File: src/rtl/gf_pkg.sv
// GF(2^8) field parameters, shared types and the constant-free multiplier.
// Latency: none (types, constants and a combinational function only).
// Backpressure: not applicable.
package gf_pkg;

   localparam int SYMB_WIDTH = 8;
   localparam int ROOTS_NUM  = 4;
   localparam int T_LEN      = ROOTS_NUM / 2;
   localparam int CNT_W      = $clog2(T_LEN + 2);
   // L can grow to ROOTS_NUM internally before saturation on the output
   localparam int LEN_W      = $clog2(ROOTS_NUM + 2);
   localparam int R_W        = $clog2(ROOTS_NUM);

   // x^8 + x^4 + x^3 + x^2 + 1
   localparam logic [SYMB_WIDTH:0] PRIM_POLY = 9'h11D;

   typedef logic [SYMB_WIDTH-1:0] symb_t;

   typedef enum logic [1:0] {
      ST_IDLE,
      ST_CALC,
      ST_DONE
   } bm_state_t;

   // Shift-and-add multiply, reducing by the primitive polynomial each step
   function automatic symb_t gf_mult(input symb_t a, input symb_t b);
      symb_t acc;
      symb_t sh;
      acc = '0;
      sh  = a;
      for (int i = 0; i < SYMB_WIDTH; i++) begin
         if (b[i]) acc = acc ^ sh;
         sh = sh[SYMB_WIDTH-1] ? ((sh << 1) ^ PRIM_POLY[SYMB_WIDTH-1:0]) : (sh << 1);
      end
      return acc;
   endfunction

endpackage

File: src/rtl/rs_bm_delta.sv
// Berlekamp-Massey discrepancy: delta = sum Lambda_i * S_(r-i).
// Latency: purely combinational.
// Backpressure: none; inputs are the registered solver state.
module rs_bm_delta
   import gf_pkg::*;
(
   input  logic [SYMB_WIDTH-1:0] lambda [T_LEN+1],
   input  logic [SYMB_WIDTH-1:0] synd   [ROOTS_NUM],
   input  logic [R_W-1:0]        r,
   output logic [SYMB_WIDTH-1:0] delta
);

   logic [R_W-1:0] idx;

   // Terms whose syndrome index would be negative contribute nothing
   always_comb begin
      delta = '0;
      idx   = '0;
      for (int i = 0; i <= T_LEN; i++) begin
         if (int'(r) >= i) begin
            idx   = r - R_W'(i);
            delta = delta ^ gf_mult(lambda[i], synd[idx]);
         end
      end
   end

endmodule

File: src/rtl/rs_berlekamp.sv
// Inversionless Berlekamp-Massey solver: syndromes in, scaled Lambda(x), L and fail out.
// Latency: ROOTS_NUM+1 cycles from accepted syndrome_vld to the sigma_vld pulse.
// Backpressure: none; syndrome_vld while busy is discarded and flagged on drop next cycle.
module rs_berlekamp
   import gf_pkg::*;
(
   input  logic                  aclk,
   input  logic                  areset,
   input  logic [SYMB_WIDTH-1:0] syndrome [ROOTS_NUM],
   input  logic                  syndrome_vld,
   output logic [SYMB_WIDTH-1:0] sigma    [T_LEN+1],
   output logic [CNT_W-1:0]      err_cnt,
   output logic                  fail,
   output logic                  sigma_vld,
   output logic                  busy,
   output logic                  drop
);

   localparam int NL = T_LEN + 1;

   bm_state_t        state_q, state_d;
   symb_t            synd_q   [ROOTS_NUM];
   symb_t            synd_d   [ROOTS_NUM];
   symb_t            lambda_q [NL];
   symb_t            lambda_d [NL];
   symb_t            b_q      [NL];
   symb_t            b_d      [NL];
   symb_t            gamma_q, gamma_d;
   logic [LEN_W-1:0] len_q, len_d;
   logic [R_W-1:0]   r_q, r_d;
   symb_t            sigma_q  [NL];
   symb_t            sigma_d  [NL];
   logic [CNT_W-1:0] err_cnt_q, err_cnt_d;
   logic             fail_q, fail_d;
   logic             sigma_vld_q, sigma_vld_d;
   logic             busy_q, busy_d;
   logic             drop_q, drop_d;

   symb_t            delta;
   symb_t            lambda_upd [NL];
   logic             do_swap;
   logic [LEN_W-1:0] len_nxt;

   rs_bm_delta u_delta (
      .lambda (lambda_q),
      .synd   (synd_q),
      .r      (r_q),
      .delta  (delta)
   );

   // One iteration: Lambda' = gamma*Lambda + delta*x*B, and the length-change decision
   always_comb begin
      do_swap       = (delta != '0) && ((2 * int'(len_q)) <= int'(r_q));
      len_nxt       = do_swap ? LEN_W'(int'(r_q) + 1 - int'(len_q)) : len_q;
      lambda_upd[0] = gf_mult(gamma_q, lambda_q[0]);
      for (int i = 1; i < NL; i++) begin
         lambda_upd[i] = gf_mult(gamma_q, lambda_q[i]) ^ gf_mult(delta, b_q[i-1]);
      end
   end

   // Next-state: results are registered on the last CALC step so they are visible during DONE
   always_comb begin
      state_d     = state_q;
      synd_d      = synd_q;
      lambda_d    = lambda_q;
      b_d         = b_q;
      gamma_d     = gamma_q;
      len_d       = len_q;
      r_d         = r_q;
      sigma_d     = sigma_q;
      err_cnt_d   = err_cnt_q;
      fail_d      = fail_q;
      sigma_vld_d = 1'b0;
      busy_d      = busy_q;
      drop_d      = syndrome_vld && (state_q != ST_IDLE);
      case (state_q)
         ST_IDLE: begin
            if (syndrome_vld) begin
               state_d = ST_CALC;
               synd_d  = syndrome;
               for (int i = 0; i < NL; i++) begin
                  lambda_d[i] = '0;
                  b_d[i]      = '0;
               end
               lambda_d[0] = symb_t'(1);
               b_d[0]      = symb_t'(1);
               gamma_d     = symb_t'(1);
               len_d       = '0;
               r_d         = '0;
               busy_d      = 1'b1;
            end
         end
         ST_CALC: begin
            lambda_d = lambda_upd;
            len_d    = len_nxt;
            if (do_swap) begin
               b_d     = lambda_q;
               gamma_d = delta;
            end else begin
               b_d[0] = '0;
               for (int i = 1; i < NL; i++) b_d[i] = b_q[i-1];
            end
            if (int'(r_q) == ROOTS_NUM - 1) begin
               state_d     = ST_DONE;
               sigma_d     = lambda_upd;
               fail_d      = int'(len_nxt) > T_LEN;
               err_cnt_d   = (int'(len_nxt) > T_LEN) ? CNT_W'(T_LEN + 1) : CNT_W'(len_nxt);
               sigma_vld_d = 1'b1;
            end else begin
               r_d = r_q + R_W'(1);
            end
         end
         ST_DONE: begin
            state_d = ST_IDLE;
            busy_d  = 1'b0;
         end
         default: begin
            state_d = ST_IDLE;
            busy_d  = 1'b0;
         end
      endcase
   end

   // All state and outputs; reset aborts any codeword in flight
   always_ff @(posedge aclk or posedge areset) begin
      if (areset) begin
         state_q     <= ST_IDLE;
         synd_q      <= '{default: '0};
         lambda_q    <= '{default: '0};
         b_q         <= '{default: '0};
         gamma_q     <= '0;
         len_q       <= '0;
         r_q         <= '0;
         sigma_q     <= '{default: '0};
         err_cnt_q   <= '0;
         fail_q      <= 1'b0;
         sigma_vld_q <= 1'b0;
         busy_q      <= 1'b0;
         drop_q      <= 1'b0;
      end else begin
         state_q     <= state_d;
         synd_q      <= synd_d;
         lambda_q    <= lambda_d;
         b_q         <= b_d;
         gamma_q     <= gamma_d;
         len_q       <= len_d;
         r_q         <= r_d;
         sigma_q     <= sigma_d;
         err_cnt_q   <= err_cnt_d;
         fail_q      <= fail_d;
         sigma_vld_q <= sigma_vld_d;
         busy_q      <= busy_d;
         drop_q      <= drop_d;
      end
   end

   assign sigma     = sigma_q;
   assign err_cnt   = err_cnt_q;
   assign fail      = fail_q;
   assign sigma_vld = sigma_vld_q;
   assign busy      = busy_q;
   assign drop      = drop_q;

endmodule
File: config.mk
export PLATFORM = asap7
export DESIGN_NAME = rs_berlekamp
export DESIGN_NICKNAME = d
export VERILOG_FILES = /design/src/rtl/gf_pkg.sv /design/src/rtl/rs_bm_delta.sv /design/src/rtl/rs_berlekamp.sv
export SDC_FILE = /design/constraint.sdc
export NUM_CORES = 1
export LEC_CHECK = 0
export BUFFER_PORTS_ARGS = -buffer_cell BUFx2_ASAP7_75t_R
export CAP_MARGIN = 5
export CORE_ASPECT_RATIO = 1.1
export CORE_MARGIN = 1.2
export CORE_UTILIZATION = 64
export CORNER = BC
export CTS_CLUSTER_DIAMETER = 8
export DETAILED_ROUTE_END_ITERATION = 10
export HOLD_SLACK_MARGIN = 5.0
export PLACE_DENSITY = 0.91
export SLEW_MARGIN = 20
export SYNTH_ARGS = -nofsm -noshare
export SYNTH_HDL_FRONTEND = slang
export SYNTH_SLANG_ARGS = --single-unit
export TNS_END_PERCENT = 100
File: constraint.sdc
# times in ps, capacitances in fF
create_clock -name aclk -period 660 [get_ports aclk]
set_clock_uncertainty 20 [all_clocks]
set_input_delay 132 -clock aclk [delete_from_list [all_inputs] [get_ports aclk]]
set_output_delay 132 -clock aclk [all_outputs]
set_load 1 [all_outputs]
==> flow_metrics.env <==
export IMPL_worst_pin_slew_ps=224
export IMPL_finalWorstSetupSlack_ps=86.8
export IMPL_clkSlewWorstSetupHoldPaths_ps=12
export IMPL_core_area_um2=378
export IMPL_fmax_mhz=1740
export IMPL_drtIter0Drc=397
export IMPL_wirelength_m2_um=1730
export IMPL_wire_per_inst_um=2.64
export IMPL_htree_num_levels=4
export IMPL_start_kind="flip-flop"
export IMPL_synth_main_ff_cell="DFFASRHQNx1"
export IMPL_start_util_pct=65.3
export IMPL_drv_slew=0
export IMPL_timing_slew_headroom_pct=29.9
export IMPL_fin_crit_sh_pct=86.8
export IMPL_drive_gt1_share_pct=53.5
export IMPL_cts_buffer_depth=2
export IMPL_syn_area_um2=247
export IMPL_postCtsSetupBuffers=0
export IMPL_ctsResizeCount=0
export IMPL_vias=16900
export IMPL_yosysWarnings=1
export IMPL_crit_path_end_kind="flip-flop"
export IMPL_place_area_um2=253
export IMPL_setup_viol=0
export IMPL_status="completed"
export IMPL_dr_pass1_iters=4
export IMPL_crit_type="reg -> reg"
export IMPL_die_x_um=21.1
export IMPL_num_io_pins=65
export IMPL_hold_viol=0
export IMPL_nNetsFinal=2012
export IMPL_finalSetupTns_ps=0
export IMPL_post_route_min_period_ps=573
export IMPL_routed_wl_um=5640
export IMPL_place_ws_ps=98.3
export IMPL_track_usage_pct=13.9
export IMPL_fillerInstances=1804
export IMPL_grt_overflow_total=0
export IMPL_gp_congestion=0.634
export IMPL_routed_wl_m3_um=2990
export IMPL_ys_seq_elements=117
export IMPL_cts_sinks=117
export IMPL_async_flop_share_pct=100
export IMPL_syn_inst=1878
export IMPL_critPathArrivalTime_ps=602
export IMPL_cts_root_buffer="BUFx4"
export IMPL_cp_max_fo=64
export IMPL_hold_buffers=0
export IMPL_ys_seq_area_share_pct=18.0
export IMPL_syn_to_final_growth_pct=4.76
export IMPL_stdcell_area_um2=259
export IMPL_drc=0
export IMPL_route_m4_wl_um=720
export IMPL_grt_first_pass_wirelength_um=8520
export IMPL_grt_pass1_vias=15400
export IMPL_cts_made_buffers=17
export IMPL_rsz0062_at_grt="no"
export IMPL_viasPerCell=7.90
export IMPL_antennaDiodeCount=0
export IMPL_ys_types=49
export IMPL_postSynthAreaPerCell_um2=0.132
export IMPL_fp_dieArea_um2=486
export IMPL_rows=75
export IMPL_grt_max_degree=65
export IMPL_drv_cap=0
export IMPL_numPortBuffers=64
export IMPL_dpl_hpwl_um=4330
export IMPL_ant_nets=0
export IMPL_hold_class="reg -> reg"
export IMPL_clock_latency_ps=67
export IMPL_utilization_pct=68.4
export IMPL_die_h_um=23.0
export IMPL_cts_tree="built"
export IMPL_cp_required_ps=689
==> worst paths after layout <==
kind,start,end,cells past startpoint,slack (ps)
worst min register to register,fail,fail,1,19
worst min-delay path,fail,fail,1,19
worst max register to register,r_q[1],lambda_q[11],18,87
min in group asynchronous,areset,synd_q[3],2,55
max in group asynchronous,areset,lambda_q[13],4,458
worst max-delay path,r_q[1],lambda_q[11],18,87
==> layout by cell type (no fill, tap or decap), types with 3 or more instances in the layout <==
master         n
AO211x2        3
NAND2x1       62
AND3x1        10
TIEHIx1      117
INVx3          5
AOI21x1       18
BUFx2         64
BUFx10        16
INVx2          3
DFFASRHQNx1  117
NOR3x1         5
OA22x2         5
OA211x2       56
OAI21x1       11
OAI22x1       41
NAND3x1        4
AO21x1        58
OA21x2       163
BUFx3         34
NOR2x1       249
AND4x1         4
OR3x1         39
AND2x2        75
XNOR2x2      459
INVx1        103
OR2x2        102
AO32x1        12
INVx5          6
XOR2x2        51
XNOR2x1       66
==> flip-flops by register name, summed over array words and instances (netlist names), 2 cells and up <==
name	count
b_q	16
lambda_q	24
r_q	2
len_q	3
sigma	24
state_q	2
synd_q	32
err_cnt	2
gamma_q	8
==> per-stage QoR <==
| step | instances | hold WS, ps |
|---|---|---|
| floorplan | 1994 | 16.9 |
| global placement | 2106 | 18.0 |
| detailed placement | 2108 | 18.6 |
| CTS | 2140 | 18.8 |
| global route | 2140 | 20.0 |
| finish | 2140 | 18.8 |
==> kinds of logic (layout without fill, tap and decap cells) <==
kind of cell / after synthesis / in the layout / share of synthesized area [%]
buffers and inverters: 244 / 240 / 6.60
flip-flops: 117 / 117 / 18.0
XOR/XNOR: 577 / 577 / 37.9
AO/OA/AOI/OAI: 380 / 380 / 17.2
other: 1 / 117 / 0.0177
AND/OR/NAND/NOR: 559 / 559 / 20.4
==> cell usage after synthesis (3+ instances only) <==
library cell / instances / area [um^2]
OA211x2: 56 / 6.53
OAI22x1: 41 / 5.98
INVx2: 3 / 0.175
AO211x2: 3 / 0.700
INVx1: 104 / 4.55
OR2x2: 102 / 8.92
XNOR2x1: 66 / 11.5
OA22x2: 5 / 0.729
NAND2x1: 62 / 5.42
NOR3x1: 5 / 0.802
NOR2x1: 249 / 21.8
AND3x1: 10 / 0.875
OA21x2: 163 / 16.6
AOI21x1: 18 / 2.10
BUFx12f: 3 / 0.787
AND2x2: 75 / 6.56
BUFx6f: 7 / 1.02
BUFx4f: 3 / 0.350
OR3x1: 39 / 3.41
BUFx3: 24 / 2.10
AND4x1: 4 / 0.408
OAI21x1: 11 / 1.28
XNOR2x2: 459 / 73.6
DFFASRHQNx1: 117 / 44.4
AO32x1: 12 / 1.40
AO21x1: 58 / 5.07
XOR2x2: 51 / 8.18
NAND3x1: 4 / 0.642
BUFx2: 99 / 7.22
==> metal layers <==
layer  up-vias  share of wire, %  track usage (%)
M1        5979                 -                -
M2        9296                31             29.1
M3        1446                53             30.6
M4         169                13             3.51
M5           6               3.5             3.55
M6           2              0.11           0.0629
M7           -             0.035           0.0693
==> worst max-delay path: stages (launching register included) <==
cell,delay (ps)
DFFASRHQNx1,51
BUFx6f,36
NAND2x1,23
OA211x2,35
OA21x2,21
XOR2x2,24
XNOR2x2,27
XNOR2x1,18
OR3x1,27
NAND3x1,26
AND2x4,29
INVx1,17
AO21x1,36
OA211x2,43
OR3x1,26
XNOR2x1,20
XNOR2x1,19
XNOR2x1,20
OAI22x1,14
==> final cells by class <==
cell class	instances	area [um^2]	area share, %
Clock buffer	17	3.37	1.30
Clock inverter	15	2.07	0.800
Inverter	107	4.75	1.84
Multi-Input combinational cell	1516	186	72.0
Sequential cell	117	44.4	17.1
Tap cell	150	4.37	1.69
Tie cell	117	5.12	1.98
Timing Repair Buffer	101	8.43	3.26
Power is not shown: default switching activity piles up to over one toggle a cycle in this logic, so the estimate is an artifact.
